==> config.mk <==
export PLATFORM = asap7
export DESIGN_NAME = reg_scoreboard
export DESIGN_NICKNAME = d
export VERILOG_FILES = /design/src/rtl/pipeline_pkg.sv /design/src/rtl/sb_entry.sv /design/src/rtl/reg_scoreboard.sv
export SDC_FILE = /design/constraint.sdc
export NUM_CORES = 1
export LEC_CHECK = 0
export ABC_AREA = 1
export BUFFER_PORTS_ARGS = -buffer_cell BUFx2_ASAP7_75t_R
export CAP_MARGIN = 20
export CORE_AREA = 3 3 20.9 12.2
export CORNER = TC
export DETAILED_ROUTE_END_ITERATION = 8
export DIE_AREA = 0 0 23.9 15.2
export PLACE_DENSITY = 0.83
export RECOVER_POWER = 50
export SYNTH_ARGS = -nofsm -noshare
export SYNTH_HDL_FRONTEND = slang
export SYNTH_SLANG_ARGS = --single-unit
==> constraint.sdc <==
# times in ps, capacitances in fF
create_clock -name clk -period 490 [get_ports clk]
set_input_delay 49 -clock clk [delete_from_list [all_inputs] [get_ports clk]]
set_output_delay 49 -clock clk [all_outputs]
set_load 1 [all_outputs]
==> src/rtl/pipeline_pkg.sv <==
// Pipeline-wide constants shared by decode, forwarding and the register scoreboard.
package pipeline_pkg;
    localparam int REG_ADDR_W = 5;
    localparam int NUM_REGS   = 32;
    localparam int RS_MSB     = 25;
    localparam int RS_LSB     = 21;
    localparam int RT_MSB     = 20;
    localparam int RT_LSB     = 16;

    // Producer latencies; the forwarding unit reads the same values.
    localparam int DEF_LOAD_LAT = 3;
    localparam int DEF_ALU_LAT  = 0;

    typedef logic [REG_ADDR_W-1:0] reg_addr_t;
endpackage

==> src/rtl/sb_entry.sv <==
// One scoreboard slot: saturating down-counter, reloaded on issue, pending while non-zero.
module sb_entry #(
    parameter int CNT_W = 3
) (
    input  logic             clk,
    input  logic             rst,
    input  logic             load,
    input  logic [CNT_W-1:0] load_val,
    output logic             pending
);
    logic [CNT_W-1:0] cnt_q, cnt_d;

    // A reload beats the decrement so a newer producer always wins.
    always_comb begin
        cnt_d = cnt_q;
        if (load)
            cnt_d = load_val;
        else if (cnt_q != '0)
            cnt_d = cnt_q - CNT_W'(1);
    end

    always_ff @(posedge clk) begin
        if (rst)
            cnt_q <= '0;
        else
            cnt_q <= cnt_d;
    end

    assign pending = (cnt_q != '0);
endmodule

==> src/rtl/reg_scoreboard.sv <==
// Latency-driven register-pending scoreboard at the ID/issue boundary; raises stall
// while a source operand of the instruction in ID is not yet forwardable.
module reg_scoreboard
    import pipeline_pkg::*;
#(
    parameter int LOAD_LAT = DEF_LOAD_LAT,
    parameter int ALU_LAT  = DEF_ALU_LAT,
    parameter int CNT_W    = 3
) (
    input  logic        clk,
    input  logic        rst,
    input  logic        issue_valid,
    input  logic        issue_wena,
    input  logic        issue_is_load,
    input  logic [4:0]  issue_waddr,
    input  logic        flush,
    input  logic        dec_valid,
    input  logic [31:0] dec_inst,
    output logic        stall,
    output logic [31:0] busy_mask
);
    logic                issue_acc;
    logic [CNT_W-1:0]    issue_lat;
    logic [NUM_REGS-1:0] pending;
    reg_addr_t           rs, rt;
    logic                unused_inst_bits;

    always_comb begin
        issue_acc = issue_valid && issue_wena && !flush && (issue_waddr != '0);
        issue_lat = issue_is_load ? CNT_W'(LOAD_LAT) : CNT_W'(ALU_LAT);
    end

    // r0 is hardwired zero and never needs tracking.
    assign pending[0] = 1'b0;

    for (genvar r = 1; r < NUM_REGS; r++) begin : g_entry
        sb_entry #(.CNT_W(CNT_W)) u_entry (
            .clk      (clk),
            .rst      (rst),
            .load     (issue_acc && (issue_waddr == REG_ADDR_W'(r))),
            .load_val (issue_lat),
            .pending  (pending[r])
        );
    end

    // rt is checked even for instructions that ignore it; the extra stall is harmless.
    always_comb begin
        rs    = dec_inst[RS_MSB:RS_LSB];
        rt    = dec_inst[RT_MSB:RT_LSB];
        stall = dec_valid && (((rs != '0) && pending[rs]) || ((rt != '0) && pending[rt]));
    end

    assign busy_mask        = pending;
    assign unused_inst_bits = ^{dec_inst[31:26], dec_inst[15:0]};
endmodule

# Word level (Yosys, flattened, before mapping)
# Cells that the tools add are included.
# classes
magnitude_cmp	2
n_eq_ne	31
mux	67
addsub	31
reduce_logical	104
# op_table
operator	n
$mux 3	62
$reduce_bool 3->1	31
$sub 3x1->3 const B	31
$eq 5x5->1 const B	16
$reduce_bool 2->1	31
$eq 5x4->1 const B	8
$logic_and 1x1->1	37
$eq 5x3->1 const B	4
$reduce_bool 5->1	3
$lt 5x6->1 const B	2
$bmux 1 s5	2
$eq 5x2->1 const B	2
$eq 5x1->1 const B	1
$mux 1	2
$mux 2	1
$logic_not 1->1	1
$logic_or 1x1->1	1
# word_totals
out_inout_bits	33
ff_bits	93
in_bits	44
word_cells	266

# Depth between registers and ports, before layout
# Gate-level depths: netlist of the first run.
# logic_depth
depth_word	6
mapped_depth	10
ltp_nobuf	9

# Cells and area by module
# From an unflattened synthesis of the first run, not the netlist that was laid out.
# hier_totals
hier_cells	729
hier_area_um2	94.741
# by_module_without_submodules
mod	instances	cells_each	seq_area_each_um2	area_per_inst_um2
sb_entry	31	17	0.875	2.435
reg_scoreboard	1	202	0.000	19.260

# Worst setup path before layout of the first run
# No wires, ideal clock.
# synth_timing
kind	input to output
from	input dec_inst[16]
to	output stall
path_buffers	2
cell_stages	10
arrival_ps	205.4
t_required_ps	441.0
slack_ps	235.6
cell_sequence	BUFx6f INVx2 BUFx6f NOR2x1 OAI21x1 OAI21x1 NOR2x1 OAI21x1 NAND2x1 AOI21x1
# synth_via
elab_chain_len	5
elab_cells_between_ends	6
cone_classes	2 x mux; 4 x reduce/logical
# synth_lines
element	line_no	text
start: declaration	reg_scoreboard.sv:18	input logic [31:0] dec_inst,
$bmux 1 s5	reg_scoreboard.sv:50	stall = dec_valid && (((rs != '0) && pending[rs]) || ((rt != '0) && pending[rt]));
$mux 1 (not written as such)	reg_scoreboard.sv:50	
$logic_and 1x1->1 *	reg_scoreboard.sv:50	
$logic_or 1x1->1 *	reg_scoreboard.sv:50	
$logic_and 1x1->1 *	reg_scoreboard.sv:50	
end: declaration	reg_scoreboard.sv:19	output logic stall,
# Every way passes the cells marked *; elsewhere a longest branch is shown, timed or not. The select of a mux whose other input is x is not followed.

# Worst setup path in the final report of the first run
# layout_timing
from	register g_entry[15].u_entry.cnt_q[0]
to	output stall
# layout_via
elab_chain_len	6
elab_cells_between_ends	9
cone_classes	4 x mux; 5 x reduce/logical
# layout_lines
element	line_no	text
start: declaration	sb_entry.sv:11	logic [CNT_W-1:0] cnt_q, cnt_d;
start signal: assignment	sb_entry.sv:26	cnt_q <= cnt_d;
$reduce_bool 3->1 *	sb_entry.sv:29	assign pending = (cnt_q != '0);
$bmux 1 s5	reg_scoreboard.sv:50	
$mux 1 (not written as such)	reg_scoreboard.sv:50	
$logic_and 1x1->1	reg_scoreboard.sv:50	
$logic_or 1x1->1 *	reg_scoreboard.sv:50	
$logic_and 1x1->1 *	reg_scoreboard.sv:50	
# Marks and branches as above.

==> impl_results.md, run 1 <==
* Post-synth ARST share at 0%
* Post-synth net total at 810
* Final worst path period need at 370 ps
* Area growth from synthesis to layout at 4.02%
* Tcrit/Tclk final at 75.6%
* Post-synth top cells: 140 x NOR2x1, 114 x INVx1, 93 x DFFHQNx1, 63 x NAND2x1, 47 x OA21x2
* Warnings, synthesis at 1
* Inst Count DP at 832
* Slew HR at 48.6%
* Synthesized flop and latch total at 93
* Max Fclk at 2700 MHz
* Core area at 159 µm²
* Critical path data required time at 441 ps
* Syn Area/Cell at 0.113 µm²
* ANT nets after route at 0
* Post-CTS Setup Bufs at 0
* Critical path endpoint category: output port
* Final net count at 821
* Mapped cell area at 86.3 µm²
* Synth top area cells: DFFHQNx1 31%, NOR2x1 14%, NAND2x1 6.4%, OAI21x1 6.2%, INVx1 5.8%
* Clock sinks at 93
* Post-synth top area share at 31.4%
* Post-layout util at 56.3%
* Sequential area share after synthesis at 31.4%
* Kind of critical path: reg2out
* Path category of the worst min-delay check: in2reg
* Fill cell count at 856
* Global-route wire length before repair at 2690 µm
* Pleak at 84.9 nW
* Clk buf depth at 2
* Initial DRT Pass Iterations at 4
* Htree depth at 3
* Worst ir drop on vdd at 2.26 mV
* Synth Flop Type: DFFHQNx1
* CP Data Arrival Time at 321 ps
* Die X at 23.9 µm
* CTS Root Cell: BUFx4
* Gp weighted congestion at 0.561
* Die height at 15.2 µm
* Share of cells above drive strength 1 at 26.9%
* PostCTS Resize Cnt at 0
* Hold-fix buffers, CTS at 0
* Total GRT Usage at 5.67%
* MaxCap Viol Count at 0
* CTS buffer count at 9
* Worst-skew pair later-pin latency at 68 ps
* DRC at 0
* Initial Util at 54.2%
* Vias per inst at 6.99
* Worst-Margin Slew at 165 ps
* DP HPWL at 1320 µm
* Final Max Tran Viols at 0
* Largest net degree at the start of global routing at 44
* Final hold vios at 0
* Biggest register: g_entry.u_entry.cnt_q
* Drt wl/cell at 2.03 µm
* Row Count at 33
* Die Area at 363 µm²
* M3 wire length at 822 µm
* Reg clk slew, reported paths at 31 ps
* Status: finished, final reports clean
* M4 routed wirelength at 160 µm
* ANT cells at 0
* CP Launch Type: flip-flop
* Finish-stage setup viols at 0
* I/O Buffers at 53
* Number of global-route vias before repair at 5631
* DRT iter0 DRCs at 96
* M2 wire length at 631 µm
* Setup TNS at 0 ps
* Worst Clk Skew at 5.17 ps
* CTS tree: done
* Biggest regs: g_entry.u_entry.cnt_q x93
* Unique masters post-synth at 32
* # IOs at 77
* Max reg flops at 93
* Most common cell in the netlist: NOR2x1
* Post-synth top area cell: DFFHQNx1
* Final WL at 1720 µm
* RSZ-0062 raised after global routing: false
* Synthesized instance count at 766
* Power Density at 7050 nW/µm²
* Gr ovfl total at 0
* CP Max Fanout at 4
* Finished Layout Cells at 847
* Vias at 5918
-- final timing paths --
check | from | end | slack [ps] | depth (start not counted)
worst max register to register | g_entry[9].u_entry.cnt_q[0] | g_entry[9].u_entry.cnt_q[0] | 298 | 4
worst max-delay path | g_entry[15].u_entry.cnt_q[0] | stall | 120 | 10
worst min-delay path | issue_waddr[3] | g_entry[10].u_entry.cnt_q[2] | 51 | 4
worst min register to register | g_entry[5].u_entry.cnt_q[2] | g_entry[5].u_entry.cnt_q[2] | 62 | 2
-- worst max-delay path, cell delays in order (launching register included) --
cell	delay [ps]
DFFHQNx1	67
NAND2x1	29
NOR2x1	32
NOR2x1	18
NOR2x1	17
OAI21x1	16
NOR2x1	14
OAI21x1	15
NAND2x1	12
AOI21x1	12
BUFx2	20
-- through the flow --
stage / setup WS (ps) / hold slack, ps / cell area (µm²) / power, mW
2_1_floorplan: 236 / 60.7 / 86.3 / 0.461
4_1_cts: 120 / 48.3 / 89.8 / 0.636
6_report: 120 / 50.9 / 89.7 / 0.633
3_5_place_dp: 138 / 62.5 / 87.6 / 0.485
5_1_grt: 106 / 48.1 / 89.7 / 0.653
3_3_place_gp: 140 / 62.0 / 87.6 / 0.481
-- layout by cell type (no fill, tap or decap), drive strengths merged, types with 28 or more instances in the layout --
master	synthesis	routed
AND3	32	32
AND2	38	38
INV	121	124
BUF	54	66
AO21	37	37
NOR2	142	142
OAI21	46	46
NAND2	74	74
AND4	28	28
DFFHQN	93	93
OA21	47	47
-- layer usage --
metal	global-route usage, %	vias up	part of all wire, %
M5	2.34	0	6.0
M2	12.2	3146	37
M7	0	-	0
M4	1.51	65	9.3
M3	11.5	303	48
M6	0	0	0
M1	-	2404	-
-- cells by family (layout without fill, tap and decap cells) --
family / count (synthesis) / in the layout / synth area share, %
and+or+nand+nor: 321 / 321 / 34.3
xor gates and xnor gates: 18 / 18 / 3.35
AOI/OAI and AO/OA: 158 / 158 / 19.3
DFF: 93 / 93 / 31.4
other: 1 / 1 / 0.0507
buffers and inverters: 175 / 190 / 11.6
-- where the power goes --
part / switching, mW / internal [mW]
Clock: 0.0788 / 0.0805
Sequential: 0.0165 / 0.254
Combinational: 0.112 / 0.0910
Total: 0.207 / 0.426
-- cell type report --
cell class / instances / area [µm²] / area share (%)
tie cells: 1 / 0.0437 / 0.0487
clock buffers: 12 / 1.91 / 2.13
multi-input cells: 497 / 49.1 / 54.7
inverters: 121 / 5.44 / 6.06
repair buffers: 54 / 3.94 / 4.39
clock inverters: 3 / 0.262 / 0.292
well taps: 66 / 1.92 / 2.14
flip-flops and latches: 93 / 27.1 / 30.2
No activity file was read; power rests on OpenSTA's default activity.
==> run 2: changes to the inputs <==
--- a/config.mk
+++ b/config.mk
@@ -8,11 +8,11 @@
 export ABC_AREA = 1
 export BUFFER_PORTS_ARGS = -buffer_cell BUFx2_ASAP7_75t_R
 export CAP_MARGIN = 20
-export CORE_AREA = 3 3 20.9 12.2
+export CORE_AREA = 3 3 21 12.3
 export CORNER = TC
 export DETAILED_ROUTE_END_ITERATION = 8
-export DIE_AREA = 0 0 23.9 15.2
-export PLACE_DENSITY = 0.83
+export DIE_AREA = 0 0 24 15.3
+export PLACE_DENSITY = 0.85
 export RECOVER_POWER = 50
 export SYNTH_ARGS = -nofsm -noshare
 export SYNTH_HDL_FRONTEND = slang
==> constraint.sdc (replaced) <==
# times in ps, capacitances in fF
create_clock -name clk -period 328 [get_ports clk]
set_input_delay 32.8 -clock clk [delete_from_list [all_inputs] [get_ports clk]]
set_output_delay 32.8 -clock clk [all_outputs]
set_load 1 [all_outputs]
==> impl_results.md, run 2 (same netlist as run 1, synthesis figures left out) <==
* Status: complete, but fails checks
* Failing checks: negative setup slack
* Final net count at 869
* Hold depth at 4
* Reg clk slew, reported paths at 29 ps
* Final total power at 0.977 mW
* Initial Util at 54.0%
* Tcrit/Tclk final at 102%
* Flop pwr share at 40.9%
* Number of global-route vias before repair at 5734
* Reg area at 27.1 µm²
* Path category of the worst min-delay check: in2reg
* # IOs at 77
* Biggest register: g_entry.u_entry.cnt_q
* Final worst path period need at 335 ps
* Combinational share of power at 35.5%
* Gr ovfl total at 0
* Vias at 6257
* DP HPWL at 1320 µm
* Switching power of the nets at 0.321 mW
* Share of cells above drive strength 1 at 32.2%
* Area growth from synthesis to layout at 8.96%
* Register-to-Register Path Depth at 5
* Power Density at 10400 nW/µm²
* Fill cell count at 778
* Worst-Margin Slew at 121 ps
* Kind of critical path: reg2out
* CP Max Fanout at 4
* CTS buffer count at 9
* Max Fclk at 2990 MHz
* RSZ-0062 raised after global routing: true
* Worst slack, placed at 53.3 ps
* Critical path endpoint category: output port
* CTS tree: done
* Final Max Tran Viols at 0
* DRT iter0 DRCs at 126
* Finish-stage setup viols at 1
* Vias per inst at 6.98
* Worst Clk Skew at 6.07 ps
* Pleak at 94.1 nW
* Final hold vios at 0
* Hold Slack at 35.2 ps
* Drt wl/cell at 1.95 µm
* Final WL at 1750 µm
* Die X at 24 µm
* Finished Layout Cells at 896
* MaxCap Viol Count at 0
* Largest net degree at the start of global routing at 45
* Gp weighted congestion at 0.580
* Commonest non-fill, non-tap cells in the layout: 129 x NOR2x1, 117 x INVx1, 93 x DFFHQNx1
* I/O Buffers at 53
* Max reg flops at 93
* Critical path data required time at 295 ps
* Switching share of power at 32.9%
* Setup TNS at -6.79 ps
* Clock power frac at 23.6%
* Die Area at 367 µm²
* DRC at 0
* ANT cells at 0
* Biggest regs: g_entry.u_entry.cnt_q x93
* Inst Count DP at 836
* Global-route wire length before repair at 2710 µm
* Initial DRT Pass Iterations at 4
* Total GRT Usage at 5.60%
* Pint at 0.656 mW
* Worst ir drop on vdd at 2.91 mV
* Hold-fix buffers, CTS at 0
* Area of the multi-input gates at 49.3 µm²
* Clock sinks at 93
* Htree depth at 3
* Design Area, Final at 94.0 µm²
* Row Count at 33
* CP Data Arrival Time at 302 ps
* Clk buf depth at 2
* Slew HR at 62.2%
* Worst-skew pair later-pin latency at 68 ps
* CP Launch Type: flip-flop
* Final setup margin at -6.79 ps
* Die height at 15.3 µm
* Area after DPL at 88.0 µm²
* Commonest non-fill, non-tap cell in the layout: NOR2x1
* Core area at 160 µm²
* ANT nets after route at 0
* Post-layout util at 58.8%
* CTS Root Cell: BUFx4
[run 2: changes by cell type in the layout (fill, tap and decap cells not counted), sizes merged]
| cell | change |
|---|---|
| INV | -1 |
| BUF | +50 |
[run 2: final cells by class]
class	count	share of cell area [%]
Sequential cell	93	28.9
Tap cell	66	2.05
Inverter	121	5.72
Multi-Input combinational cell	497	52.5
Tie cell	1	0.0465
Timing Repair Buffer	102	8.63
Clock inverter	2	0.248
Clock buffer	14	1.99
[run 2: worst max-delay path, stage by stage (launching register included)]
cell and delay [ps]:
DFFHQNx1 60, NAND2x1 27, NOR2x2 23, NAND2x1 17, AOI21x1 15, OAI21x1 18
AOI21x1 15, OAI21x1 15, NAND2x1 12, AOI21x1 12, BUFx3 19
[run 2: final timing paths]
| check | start | slack, ps | end |
|---|---|---|---|
| setup reg to reg | g_entry[13].u_entry.cnt_q[1] | 139 | g_entry[13].u_entry.cnt_q[0] |
| hold / removal | issue_waddr[2] | 35 | g_entry[7].u_entry.cnt_q[2] |
| hold reg to reg | g_entry[25].u_entry.cnt_q[2] | 62 | g_entry[25].u_entry.cnt_q[2] |
| setup / recovery | g_entry[16].u_entry.cnt_q[0] | -7 | stall |
[run 2: repair_timing]
item,CTS,global route
resized for setup,9,9
endpoints found under the setup margin,1,1
pin swaps,6,18
setup buffers,21,23
[run 2: power groups by stage]
| stage | registers (mW) | clock network [mW] | logic (mW) |
|---|---|---|---|
| after floorplan | 0.418 | 0 | 0.270 |
| after global placement | 0.419 | 0 | 0.301 |
| after detailed placement | 0.420 | 0 | 0.305 |
| after CTS | 0.401 | 0.232 | 0.325 |
| after global routing | 0.401 | 0.241 | 0.364 |
| final | 0.400 | 0.231 | 0.346 |
[run 2: per-layer routing]
layer	wire, µm	track usage, %	vias to the layer above
M2	648	12.2	3335
M1	-	-	2501
M4	161	1.32	59
M5	83	1.86	0
M7	0	0	-
M3	854	11.6	362
M6	0	0	0
==> run 3: changes to the inputs <==
--- a/config.mk
+++ b/config.mk
@@ -8,12 +8,13 @@
 export ABC_AREA = 1
 export BUFFER_PORTS_ARGS = -buffer_cell BUFx2_ASAP7_75t_R
 export CAP_MARGIN = 20
-export CORE_AREA = 3 3 21 12.3
+export CORE_AREA = 3 3 22.7 13.1
 export CORNER = TC
 export DETAILED_ROUTE_END_ITERATION = 8
-export DIE_AREA = 0 0 24 15.3
-export PLACE_DENSITY = 0.85
+export DIE_AREA = 0 0 25.7 16.1
+export PLACE_DENSITY = 0.75
 export RECOVER_POWER = 50
+export SKIP_CTS_REPAIR_TIMING = 1
 export SYNTH_ARGS = -nofsm -noshare
 export SYNTH_HDL_FRONTEND = slang
 export SYNTH_SLANG_ARGS = --single-unit
==> impl_results.md, run 3 (same netlist as run 1, synthesis figures left out) <==
* Status: complete, but fails checks
* Failing checks: negative setup slack
* Core area at 191 µm²
* Initial DRT Pass Iterations at 4
* Number of global-route vias before repair at 5465
* Largest net degree at the start of global routing at 33
* Biggest regs: g_entry.u_entry.cnt_q x93
* DP HPWL at 1370 µm
* Max reg flops at 93
* Register-to-Register Path Depth at 5
* Pleak at 88.2 nW
* Kind of critical path: reg2out
* CTS buffer count at 9
* Max Fclk at 2920 MHz
* Design Area, Final at 91.4 µm²
* MaxCap Viol Count at 0
* Area growth from synthesis to layout at 6.00%
* Area after DPL at 88.3 µm²
* Row Count at 36
* Post-layout util at 47.9%
* Global-route wire length before repair at 2680 µm
* Final setup margin at -14.5 ps
* I/O Buffers at 53
* # IOs at 77
* Commonest non-fill, non-tap cells in the layout: 136 x NOR2x1, 117 x INVx1, 93 x DFFHQNx1
* CTS tree: done
* Power Density at 10000 nW/µm²
* CTS Root Cell: BUFx4
* CP Data Arrival Time at 310 ps
* Final net count at 843
* Total GRT Usage at 4.95%
* Vias at 5996
* Worst Clk Skew at 4.18 ps
* ANT nets after route at 0
* ANT cells at 0
* Reg clk slew, reported paths at 27 ps
* DRC at 0
* Die height at 16.1 µm
* Final total power at 0.918 mW
* Clk buf depth at 2
* Finished Layout Cells at 876
* Critical path data required time at 295 ps
* Worst-skew pair later-pin latency at 66 ps
* Path category of the worst min-delay check: in2reg
* Gr ovfl total at 0
* Finish-stage setup viols at 1
* Tcrit/Tclk final at 104%
* Worst-Margin Slew at 124 ps
* Slew HR at 61.3%
* Area of the multi-input gates at 49.3 µm²
* Hold depth at 4
* Commonest non-fill, non-tap cell in the layout: NOR2x1
* Critical path endpoint category: output port
* Fill cell count at 1001
* Drt wl/cell at 1.99 µm
* Final hold vios at 0
* Htree depth at 3
* Share of cells above drive strength 1 at 29.7%
* Inst Count DP at 843
* Setup TNS at -14.5 ps
* Final worst path period need at 343 ps
* Worst ir drop on vdd at 2.34 mV
* Die Area at 414 µm²
* Initial Util at 45.1%
* Vias per inst at 6.84
* CP Max Fanout at 4
* Final WL at 1740 µm
* Clock sinks at 93
* Gp weighted congestion at 0.580
* RSZ-0062 raised after global routing: true
* DRT iter0 DRCs at 99
* Reg area at 27.1 µm²
* CP Launch Type: flip-flop
* Biggest register: g_entry.u_entry.cnt_q
* Die X at 25.7 µm
* Final Max Tran Viols at 0
-- run 3: cell types whose count changed in the layout (fill, tap and decap cells not counted), sizes merged --
cell  delta
BUF     -26
-- run 3: area by class of cell --
cell class                      instances  share of cell area, %
Sequential cell                        93                   29.7
Multi-Input combinational cell        497                   53.9
Inverter                              121                   5.88
Tie cell                                1                 0.0478
Clock inverter                          2                  0.191
Clock buffer                           14                   1.64
Tap cell                               72                   2.30
Timing Repair Buffer                   76                   6.41
-- run 3: per-stage QoR --
| step | hold slack (ps) | setup WS, ps |
|---|---|---|
| floorplan | 58.0 | 92.0 |
| global placement | 62.0 | 54.2 |
| detailed placement | 62.4 | 51.9 |
| CTS | 28.6 | -22.6 |
| global route | 28.8 | -27.9 |
| finish | 30.3 | -14.5 |
-- run 3: final timing paths --
| check | start | endpoint | slack, ps |
|---|---|---|---|
| worst min register to register | g_entry[25].u_entry.cnt_q[2] | g_entry[25].u_entry.cnt_q[2] | 62 |
| worst max register to register | g_entry[11].u_entry.cnt_q[0] | g_entry[11].u_entry.cnt_q[0] | 131 |
| worst max-delay path | g_entry[10].u_entry.cnt_q[0] | stall | -15 |
| worst min-delay path | issue_is_load | g_entry[25].u_entry.cnt_q[0] | 30 |
-- run 3: layer usage --
| metal | routed length (µm) | vias to the layer above | global-route usage [%] |
|---|---|---|---|
| M7 | 0 | - | 0 |
| M6 | 0 | 0 | 0 |
| M5 | 90 | 0 | 1.89 |
| M4 | 134 | 65 | 1.42 |
| M3 | 853 | 251 | 9.95 |
| M2 | 660 | 3231 | 10.7 |
| M1 | - | 2449 | - |
-- run 3: report_power, final --
part	total, mW	switching [mW]	internal, mW	leakage [nW]
logic	0.320	0.172	0.148	65.8
registers	0.403	0.0233	0.380	20.4
clock network	0.195	0.112	0.0824	2.00
total	0.918	0.307	0.611	88.2
-- run 3: critical path, stage by stage (launching register included) --
cell and delay, ps:
DFFHQNx1 64, NAND2x1 28, NOR2x1 30, OAI21x1 20, NOR2x1 14, OAI21x1 15
AOI21x1 14, OAI21x1 15, NAND2x1 12, AOI21x1 12, BUFx3 18
